## src/rtl/icb_acc_ctrl.sv

```systemverilog
// ICB slave front end for the MHSA accelerator: CSR block, SRAM write packer, start/done/irq.
// Optional SRAM read-back path is enabled by defining ICB_ACC_SRAM_RDBK_EN.
module icb_acc_ctrl #(
    parameter int unsigned SRAM_WIDTH = 64,
    parameter int unsigned SRAM_DEPTH = 4096,
    parameter int unsigned NUM_BASE   = 2,
    parameter int unsigned REGION_BIT = 16,
    localparam int unsigned LANES     = SRAM_WIDTH / 32,
    localparam int unsigned USRAM_AW  = $clog2(SRAM_DEPTH)
) (
    input  logic                    clk,
    input  logic                    rst_n,
    input  logic                    icb_cmd_valid,
    output logic                    icb_cmd_ready,
    input  logic                    icb_cmd_read,
    input  logic [31:0]             icb_cmd_addr,
    input  logic [31:0]             icb_cmd_wdata,
    input  logic [3:0]              icb_cmd_wmask,
    output logic                    icb_rsp_valid,
    input  logic                    icb_rsp_ready,
    output logic [31:0]             icb_rsp_rdata,
    output logic                    icb_rsp_err,
    output logic                    acc_start,
    input  logic                    acc_done,
    output logic [NUM_BASE*32-1:0]  acc_base,
    output logic                    usram_write_en,
    output logic [USRAM_AW-1:0]     usram_addr,
    output logic [SRAM_WIDTH-1:0]   usram_wdata,
`ifdef ICB_ACC_SRAM_RDBK_EN
    output logic                    usram_read_en,
    input  logic [SRAM_WIDTH-1:0]   usram_rdata,
`endif
    output logic                    irq
);

    localparam int unsigned LANE_BITS = (LANES > 1) ? $clog2(LANES) : 1;
    localparam int unsigned BYTE_SH   = $clog2(SRAM_WIDTH / 8);

    typedef enum logic [1:0] {StIdle, StRsp, StRdWait} state_e;

    state_e                       state_q, state_d;
    logic [31:0]                  rsp_rdata_q, rsp_rdata_d;
    logic                         rsp_err_q, rsp_err_d;
    logic                         irq_en_q, irq_en_d;
    logic                         busy_q, busy_d;
    logic                         done_q, done_d;
    logic                         err_q, err_d;
    logic [NUM_BASE-1:0][31:0]    base_q, base_d;
    logic [LANES-1:0][31:0]       buf_q, buf_d, buf_merged;
    logic [LANE_BITS-1:0]         pack_cnt_q, pack_cnt_d;
    logic                         acc_start_q, acc_start_d;
    logic                         usram_we_q, usram_we_d;
    logic [USRAM_AW-1:0]          usram_addr_q, usram_addr_d;
    logic [SRAM_WIDTH-1:0]        usram_wdata_q, usram_wdata_d;

    logic [7:0]                   csr_off;
    logic [31:0]                  sram_off, sram_word, sram_lane, rd_val;
    logic [LANE_BITS-1:0]         lane_sel;
    logic                         word_ok, err_rsp;
    logic                         unused_bits;

`ifdef ICB_ACC_SRAM_RDBK_EN
    logic                         usram_re_q, usram_re_d;
    logic [LANE_BITS-1:0]         rd_lane_q, rd_lane_d;
    logic [LANES-1:0][31:0]       rd_lanes;
    assign rd_lanes      = usram_rdata;
    assign usram_read_en = usram_re_q;
`endif

    assign csr_off   = icb_cmd_addr[7:0];
    assign sram_off  = icb_cmd_addr & ((32'd1 << REGION_BIT) - 32'd1);
    assign sram_word = sram_off >> BYTE_SH;
    assign sram_lane = (sram_off >> 2) & 32'(LANES - 1);
    assign lane_sel  = sram_lane[LANE_BITS-1:0];
    assign word_ok   = sram_word < 32'(SRAM_DEPTH);
    assign unused_bits = ^{icb_cmd_addr, sram_off, sram_word, sram_lane};

    always_comb begin
        state_d       = state_q;
        rsp_rdata_d   = rsp_rdata_q;
        rsp_err_d     = rsp_err_q;
        irq_en_d      = irq_en_q;
        busy_d        = busy_q;
        done_d        = done_q;
        err_d         = err_q;
        base_d        = base_q;
        buf_d         = buf_q;
        pack_cnt_d    = pack_cnt_q;
        acc_start_d   = 1'b0;
        usram_we_d    = 1'b0;
        usram_addr_d  = usram_addr_q;
        usram_wdata_d = usram_wdata_q;
        rd_val        = 32'd0;
        err_rsp       = 1'b0;
        buf_merged    = buf_q;
        buf_merged[lane_sel] = icb_cmd_wdata;
`ifdef ICB_ACC_SRAM_RDBK_EN
        usram_re_d    = 1'b0;
        rd_lane_d     = rd_lane_q;
`endif

        case (state_q)
            StIdle: begin
                if (icb_cmd_valid) begin
                    state_d = StRsp;
                    if (!icb_cmd_addr[REGION_BIT]) begin
                        if (csr_off == 8'h00) begin
                            if (icb_cmd_read) begin
                                rd_val = {30'd0, irq_en_q, 1'b0};
                            end else if (icb_cmd_wdata[0] && busy_q) begin
                                err_rsp = 1'b1;
                                err_d   = 1'b1;
                            end else begin
                                irq_en_d = icb_cmd_wdata[1];
                                if (icb_cmd_wdata[0]) begin
                                    acc_start_d = 1'b1;
                                    busy_d      = 1'b1;
                                    buf_d       = '0;
                                    pack_cnt_d  = '0;
                                end
                            end
                        end else if (csr_off == 8'h04) begin
                            if (icb_cmd_read) begin
                                rd_val = {29'd0, err_q, done_q, busy_q};
                            end else begin
                                if (icb_cmd_wdata[1]) done_d = 1'b0;
                                if (icb_cmd_wdata[2]) err_d = 1'b0;
                            end
                        end else if (csr_off == 8'h08) begin
                            if (icb_cmd_read) rd_val = 32'(pack_cnt_q);
                        end else begin
                            err_rsp = 1'b1;
                            for (int unsigned i = 0; i < NUM_BASE; i++) begin
                                if (csr_off == 8'(16 + 4 * i)) begin
                                    err_rsp = 1'b0;
                                    if (icb_cmd_read) begin
                                        rd_val = base_q[i];
                                    end else begin
                                        for (int unsigned b = 0; b < 4; b++) begin
                                            if (icb_cmd_wmask[b]) begin
                                                base_d[i][8*b +: 8] = icb_cmd_wdata[8*b +: 8];
                                            end
                                        end
                                    end
                                end
                            end
                        end
                    end else if (icb_cmd_read) begin
`ifdef ICB_ACC_SRAM_RDBK_EN
                        if (!busy_q && word_ok) begin
                            usram_re_d   = 1'b1;
                            usram_addr_d = sram_word[USRAM_AW-1:0];
                            rd_lane_d    = lane_sel;
                            state_d      = StRdWait;
                        end else begin
                            err_rsp = 1'b1;
                        end
`else
                        err_rsp = 1'b1;
`endif
                    end else if (!busy_q && icb_cmd_wmask == 4'hF && word_ok &&
                                 sram_lane == 32'(pack_cnt_q)) begin
                        buf_d = buf_merged;
                        if (sram_lane == 32'(LANES - 1)) begin
                            usram_we_d    = 1'b1;
                            usram_addr_d  = sram_word[USRAM_AW-1:0];
                            usram_wdata_d = buf_merged;
                            buf_d         = '0;
                            pack_cnt_d    = '0;
                        end else begin
                            pack_cnt_d = pack_cnt_q + 1'b1;
                        end
                    end else begin
                        // Out-of-order or partial writes abandon the partially packed word.
                        err_rsp    = 1'b1;
                        err_d      = 1'b1;
                        buf_d      = '0;
                        pack_cnt_d = '0;
                    end
                    rsp_err_d   = err_rsp;
                    rsp_rdata_d = err_rsp ? 32'd0 : rd_val;
                end
            end
            StRsp: begin
                if (icb_rsp_ready) state_d = StIdle;
            end
`ifdef ICB_ACC_SRAM_RDBK_EN
            StRdWait: begin
                // SRAM data is sampled at the end of the read-enable cycle.
                rsp_rdata_d = rd_lanes[rd_lane_q];
                rsp_err_d   = 1'b0;
                state_d     = StRsp;
            end
`endif
            default: state_d = StIdle;
        endcase

        // Applied last so a done pulse beats a simultaneous W1C of done.
        if (acc_done && busy_q) begin
            busy_d = 1'b0;
            done_d = 1'b1;
        end
    end

    always_ff @(posedge clk or negedge rst_n) begin
        if (!rst_n) begin
            state_q       <= StIdle;
            rsp_rdata_q   <= '0;
            rsp_err_q     <= 1'b0;
            irq_en_q      <= 1'b0;
            busy_q        <= 1'b0;
            done_q        <= 1'b0;
            err_q         <= 1'b0;
            base_q        <= '0;
            buf_q         <= '0;
            pack_cnt_q    <= '0;
            acc_start_q   <= 1'b0;
            usram_we_q    <= 1'b0;
            usram_addr_q  <= '0;
            usram_wdata_q <= '0;
        end else begin
            state_q       <= state_d;
            rsp_rdata_q   <= rsp_rdata_d;
            rsp_err_q     <= rsp_err_d;
            irq_en_q      <= irq_en_d;
            busy_q        <= busy_d;
            done_q        <= done_d;
            err_q         <= err_d;
            base_q        <= base_d;
            buf_q         <= buf_d;
            pack_cnt_q    <= pack_cnt_d;
            acc_start_q   <= acc_start_d;
            usram_we_q    <= usram_we_d;
            usram_addr_q  <= usram_addr_d;
            usram_wdata_q <= usram_wdata_d;
        end
    end

`ifdef ICB_ACC_SRAM_RDBK_EN
    always_ff @(posedge clk or negedge rst_n) begin
        if (!rst_n) begin
            usram_re_q <= 1'b0;
            rd_lane_q  <= '0;
        end else begin
            usram_re_q <= usram_re_d;
            rd_lane_q  <= rd_lane_d;
        end
    end
`endif

    assign icb_cmd_ready  = (state_q == StIdle);
    assign icb_rsp_valid  = (state_q == StRsp);
    assign icb_rsp_rdata  = rsp_rdata_q;
    assign icb_rsp_err    = rsp_err_q;
    assign acc_start      = acc_start_q;
    assign acc_base       = base_q;
    assign usram_write_en = usram_we_q;
    assign usram_addr     = usram_addr_q;
    assign usram_wdata    = usram_wdata_q;
    assign irq            = done_q & irq_en_q;

endmodule

```

## config.mk

```make
export PLATFORM = asap7
export DESIGN_NAME = icb_acc_ctrl
export DESIGN_NICKNAME = d
export VERILOG_FILES = /design/src/rtl/icb_acc_ctrl.sv
export SDC_FILE = /design/constraint.sdc
export NUM_CORES = 1
export LEC_CHECK = 0
export CELL_PAD_IN_SITES_DETAIL_PLACEMENT = 2
export CELL_PAD_IN_SITES_GLOBAL_PLACEMENT = 2
export CORE_ASPECT_RATIO = 0.6
export CORE_MARGIN = 1.2
export CORE_UTILIZATION = 42
export CORNER = BC
export CTS_CLUSTER_SIZE = 20
export DETAILED_ROUTE_END_ITERATION = 10
export DONT_BUFFER_PORTS = 1
export PLACE_DENSITY_LB_ADDON = 0.1
export SYNTH_ARGS = -nofsm -noshare
export SYNTH_HDL_FRONTEND = slang
export SYNTH_SLANG_ARGS = --single-unit
```

## constraint.sdc

```tcl
# times in ps, capacitances in fF
create_clock -name clk -period 260 [get_ports clk]
set_clock_uncertainty 10 [all_clocks]
set_input_delay 52 -clock clk [delete_from_list [all_inputs] [get_ports clk]]
set_output_delay 52 -clock clk [all_outputs]
set_load 0.5 [all_outputs]
```

==> run_results.csv, run 1 <==
group,metric,value,unit
floorplan,fp.dieW,26.3,um
pwr,clkPwrFrac,45.2,%
place,io_buffers,0,
worst_setup_path,cp-start-kind,"flip-flop",
final_layout,layout-drive-gt1-share,22.5,%
place,gp_congestion,0.552,
sta,maxSlewViolCount,0,
floorplan,num_rows,52,
cts,clkSinkCount,213,
detailed_routing,drt-m2-wl,1580,um
detailed_routing,drtIter0Drc,228,
worst_setup_path,critical_path_required,300,ps
synthesis,synthArstFlopShare,100,%
detailed_routing,wl,4150,um
synthesis,yosysSeqAreaShare,55.9,%
synthesis,netlist_instances,951,
synthesis,synth_flop_cell,"DFFASRHQNx1",
cts,clockRootBuffer,"BUFx8",
synthesis,yosys-top-cells-area,"DFFASRHQNx1, INVx1, AOI22x1, OA21x2, NAND2x1",
final_layout,antenna_cells,0,
floorplan,ios,252,
worst_setup_path,crit_fanout,29,
worst_setup_path,critPathKind,"flip-flop to flip-flop",
final_layout,finalInstanceArea,170,sq um
synthesis,netlist-cell-type-count,37,
detailed_routing,drcViolationCount,0,
sta,finalCritPeriodShare,96.7,%
cts,htreeDepth,1,
detailed_routing,m4_length,459,um
cts,cts_buffers,14,
floorplan,start_util,43.1,%
synthesis,yosys_warnings,1,
pwr,p_per_area,12000,nW/um^2
floorplan,fp.coreArea,335,sq um
pwr,combPwrFrac,9.8,%
global_route,grt_max_degree,214,
cts,clkLatencyLatePin,63,ps
synthesis,synth-seq-cells,213,
run_status,status,"completed",
sta,finalSetupViolCount,0,
sta,worst_pin_slew,193,ps
pwr,p_leak,94.8,nW
pwr,p_seq_share,45.0,%
global_route,grt_pass1_vias,9837,
detailed_routing,m3_length,1880,um
cts,cts_tree,"built",
cts,postCtsHoldBufs,127,
final_layout,area_delta_synth_final,18.0,%
global_route,track_usage,11.0,%
pwr,power.switching,0.589,mW
sta,hold_viol,0,
pwr,total_power,2.05,mW
sta,finalCriticalPeriod,251,ps
synthesis,synth_top_area_share,55.9,%
final_layout,layout.cells.non_filler,1391,
sta,rsz0062_at_grt,"no",
final_layout,fin_nets,1360,
detailed_routing,drt_first_pass_iters,4,
global_route,grt_overflow,0,
final_layout,final_common_cell,"INVx1",
run,maxCapViolCount,0,
cts,cts_setup_buffers,0,
final_layout,post-route-util,50.9,%
floorplan,dieHeight,16.8,um
synthesis,synth_top_cell_by_area,"DFFASRHQNx1",
detailed_routing,vias,10622,
detailed_routing,viasPerCell,7.64,
pwr,internal_power,1.46,mW
cts,path_clk_slew,14,ps
detailed_routing,drt.antenna.violating_nets,0,
place,dp_hpwl,2810,um
final_layout,final_cell_mix,"INVx1, DFFASRHQNx1, TIEHIx1",
place,dp.cells,1242,
pwr,sw_frac_of_total,28.7,%
worst_setup_path,critical_path_arrival,292,ps
place,placed_area,156,sq um
hold_path,hp-class,"primary input to flip-flop",
sta,slew_headroom,39.6,%
worst_setup_path,cp-end-kind,"flip-flop",
pwr,vdd_ir_drop_max,5.49,mV
floorplan,die_area,442,sq um
synthesis,syn_avg_cell_area,0.152,sq um
cts,clockBufferDepth,3,
sta,max_freq,3980,MHz
synthesis,syn_area,145,sq um
detailed_routing,wl_per_cell,2.98,um
global_route,grt_pass1_wl,6100,um
sta,final.setup.tns,0,ps
final_layout,fill_cells,2199,
per-stage QoR:
stage / setup WS, ps / hold WS (ps)
3_5_place_dp: 21.2 / 28.1
6_report: 8.52 / 2.62
2_1_floorplan: 25.4 / 25.1
5_1_grt: 2.94 / 0.433
3_3_place_gp: 25.5 / 27.7
4_1_cts: 11.8 / 0.00983
cell usage after synthesis, types with 3 or more instances:
library cell and n:
INVx1 220, DFFASRHQNx1 213, OA21x2 78, NAND2x1 72, AND3x1 70, AO21x1 66
AOI22x1 61, BUFx2 33, OAI22x1 29, BUFx3 20, AO21x2 10, NAND3x1 9
AND2x2 7, NOR2x1 6, OR4x1 6, AND5x1 5, AO22x1 5, AOI21x1 5
AO32x1 4, BUFx4f 4, OR5x1 4, AND4x1 3, OR3x1 3
kinds of logic (layout without fill, tap and decap cells):
group	after synthesis	count (layout)	share of synthesized area, %
compound gates	266	266	21.3
xor+xnor	2	2	0.222
buf+inv	279	403	10.1
flops	213	213	55.9
other cells	1	213	0.0303
simple gates	190	190	12.5
critical path: stages (launching register included):
cell and delay (ps):
DFFASRHQNx1 52, AND2x2 29, AND3x1 27, BUFx3 35
NAND2x1 37, OA21x2 24, BUFx2 13
per-layer routing:
metal	vias to the layer above	track usage (%)
M7	-	0
M6	2	0
M5	3	2.93
M4	195	4.24
M3	716	21.4
M2	6168	25.7
M1	3538	-
sequential cells by signal, indices dropped and copies added (netlist names):
name,flops
usram_wdata,64
err_q,1
state_q,1
usram_write_en,1
usram_addr,12
pack_cnt_q,1
done_q,1
busy_q,1
icb_rsp_rdata,32
acc_start,1
icb_rsp_err,1
irq_en_q,1
buf_q,32
acc_base,64
final timing paths:
kind	start	to	slack, ps	depth (start not counted)
setup / recovery	state_q[0]	usram_addr[2]	9	6
hold / removal	icb_cmd_wdata[1]	acc_base[1]	3	2
setup reg to reg	state_q[0]	usram_addr[2]	9	6
hold reg to reg	buf_q[3]	usram_wdata[3]	23	1
max in group asynchronous	rst_n	usram_wdata[60]	77	5
min in group asynchronous	rst_n	usram_wdata[8]	4	3
cell type report:
cell class | count | area (sq um) | share of cell area [%]
multi-input combinational | 458 | 49.4 | 29.0
tap | 104 | 3.03 | 1.78
timing repair buffer | 165 | 13.7 | 8.03
sequential | 213 | 80.7 | 47.4
inverter | 221 | 9.68 | 5.68
clock buffer | 16 | 4.55 | 2.67
clock inverter | 1 | 0.0875 | 0.0513
tie | 213 | 9.32 | 5.46
power groups by stage:
stage | Sequential [mW] | Clock, mW | Combinational [mW]
after global placement | 0.943 | 0 | 0.125
after CTS | 0.926 | 0.935 | 0.195
after floorplan | 0.941 | 0 | 0.117
final | 0.923 | 0.926 | 0.202
after detailed placement | 0.944 | 0 | 0.126
after global routing | 0.924 | 0.969 | 0.214
Note: power is estimated with default switching activity, not from simulation.
==> inputs of run 2 (changes only) <==
- CORE_UTILIZATION: 42 -> 38
- PLACE_DENSITY: default -> 0.84
- PLACE_DENSITY_LB_ADDON: 0.1 -> default
- clock period: 260 -> 230 ps (I/O delays scaled with it)
==> run 2 against run 1 <==
  * The run now ends with slew limit unresolved
  * Non-clock buffer count grew 34
  * Power grew 14%
  * Sequential cell count is the same
  * Final area grew 2.6%
  * Sequential power grew 13%
  * Sequential share of layout area shrank 1.2 points
  * Core utilization shrank 4.0 points
  * Critical endpoint is now acc_base[48]
==> run_results.csv, run 2 (same netlist as run 1, synthesis figures left out) <==
group,metric,value,unit
detailed_routing,drt_first_pass_iters,4,
worst_setup_path,critical_path_arrival,260,ps
final_layout,fin_nets,1394,
sta,final.setup.tns,0,ps
floorplan,fp.dieW,27.6,um
worst_setup_path,cp-start-kind,"flip-flop",
worst_setup_path,crit_start,"state_q[0]",
cts,clkLatencyLatePin,64,ps
detailed_routing,drcViolationCount,0,
global_route,grt_overflow,0,
sta,hold_viol,0,
final_layout,finalInstanceArea,175,sq um
global_route,grt_pass1_wl,6450,um
floorplan,fp.coreArea,373,sq um
worst_setup_path,crit_family,"compound AO/OA/AOI/OAI gates",
detailed_routing,m4_length,534,um
hold_path,hp-class,"primary input to flip-flop",
detailed_routing,drt.antenna.violating_nets,0,
floorplan,dieHeight,17.5,um
global_route,grt_pass1_vias,10195,
run_status,failed_checks,"slew limit",
cts,clockBufferDepth,3,
worst_setup_path,rrSetupSlack,7,ps
worst_setup_path,r2r_cells,7,
worst_setup_path,critical_path_required,267,ps
run,maxCapViolCount,0,
floorplan,num_rows,55,
worst_setup_path,crit_path_top_delay_cell,"DFFASRHQNx1",
sta,max_freq,4480,MHz
worst_setup_path,path_buf_inv,3,
final_layout,post-route-util,46.9,%
worst_setup_path,crit_path_frequent_cell,"BUFx6f",
final_layout,final_common_cell,"INVx1",
worst_setup_path,slowest_delay,47,ps
detailed_routing,drt-m2-wl,1650,um
sta,rsz0062_at_grt,"no",
run_status,status,"finished, violations left",
sta,worst_pin_slew,332,ps
sta,slew_headroom,-3.84,%
place,placed_area,158,sq um
floorplan,ios,252,
pwr,p_per_area,13300,nW/um^2
detailed_routing,m3_length,2060,um
cts,cts_tree,"built",
global_route,grt_max_degree,214,
cts,path_clk_slew,15,ps
detailed_routing,wl_per_cell,3.05,um
worst_setup_path,path_depth,7,
worst_setup_path,r2r-end,"acc_base[48]",
cts,clockRootBuffer,"BUFx8",
worst_setup_path,critPathKind,"flip-flop to flip-flop",
detailed_routing,vias,10967,
final_layout,final_cell_mix,"INVx1, DFFASRHQNx1, TIEHIx1",
place,io_buffers,0,
detailed_routing,drtIter0Drc,290,
sta,finalCritPeriodShare,97.1,%
hold_path,hold_start,"icb_cmd_wdata[16]",
worst_setup_path,worstSetupEndpoint,"acc_base[48]",
floorplan,start_util,38.8,%
place,dp_hpwl,2930,um
cts,htreeDepth,1,
floorplan,die_area,483,sq um
cts,clkSinkCount,213,
worst_setup_path,crit_fanout,16,
worst_setup_path,rr_startpoint,"state_q[0]",
sta,finalSetupViolCount,0,
worst_setup_path,cp-end-kind,"flip-flop",
final_layout,area_delta_synth_final,21.0,%
global_route,track_usage,10.8,%
place,gp_congestion,0.551,
pwr,p_leak,99.4,nW
final_layout,antenna_cells,0,
detailed_routing,wl,4460,um
sta,finalCriticalPeriod,223,ps
cts,cts_buffers,14,
pwr,vdd_ir_drop_max,5.01,mV
sta,maxSlewViolCount,21,
worst_setup_path,worstPathCellList,"AND2x4 -> OA211x2 -> BUFx6f -> NAND3x1 -> BUFx6f -> OA21x2 -> BUFx2",
detailed_routing,viasPerCell,7.52,
final_layout,layout-drive-gt1-share,24.5,%
==> run 2: power by group <==
part           internal [mW]  switching [mW]  total (mW)
clock network          0.542           0.496        1.04
logic                 0.0862           0.161       0.247
registers               1.02          0.0202        1.04
total                   1.65           0.677        2.33
==> run 2: worst min path at each step <==
stage                           end  slack [ps]  depth (start not counted)
floorplan               acc_base[0]          19                          0
global placement    usram_wdata[24]          28                          1
detailed placement       state_q[0]          27                          0
CTS                      state_q[0]         -39                          0
global route           acc_base[22]        0.07                          3
finish                 acc_base[16]           2                          3
==> run 2: per-layer routing <==
layer / track usage, % / part of all wire (%)
M6: 0 / 0
M3: 21.3 / 46
M5: 2.40 / 4.8
M4: 4.21 / 12
M7: 0 / 0
M2: 25.0 / 37
==> run 2: cell type report <==
cell class                      instances  area (sq um)
Clock buffer                           16          4.45
Timing Repair Buffer                  199          17.1
Fill cell                            2306           198
Inverter                              221          9.68
Sequential cell                       213          80.7
Tap cell                              138          4.02
Multi-Input combinational cell        458          49.5
Clock inverter                          1         0.102
Tie cell                              213          9.32
==> run 2: through the flow <==
step | power, mW | std cells | worst slack [ps] | hold slack [ps]
2_1_floorplan | 1.20 | 1163 | 1.42 | 19.1
3_3_place_gp | 1.22 | 1290 | 10.4 | 27.5
3_5_place_dp | 1.22 | 1290 | 9.07 | 27.5
4_1_cts | 2.30 | 1445 | 2.83 | -38.7
5_1_grt | 2.39 | 1459 | 1.47 | 0.0677
6_report | 2.33 | 1459 | 6.58 | 2.33
==> run 2: timing repair <==
action                                  in CTS  in global routing
gates resized for setup                      0                  3
endpoints found under the setup margin       0                 54
endpoints found under the hold margin      364                121
setup buffers                                0                  6
hold buffers                               138                  7
==> run 2: worst reg2reg max path, delay by kind of cell, from the launching register on <==
| kind | cells | stage delay (ps) |
|---|---|---|
| flops | 1 | 47 |
| simple gates | 2 | 36 |
| buf+inv | 3 | 51 |
| compound gates | 2 | 63 |
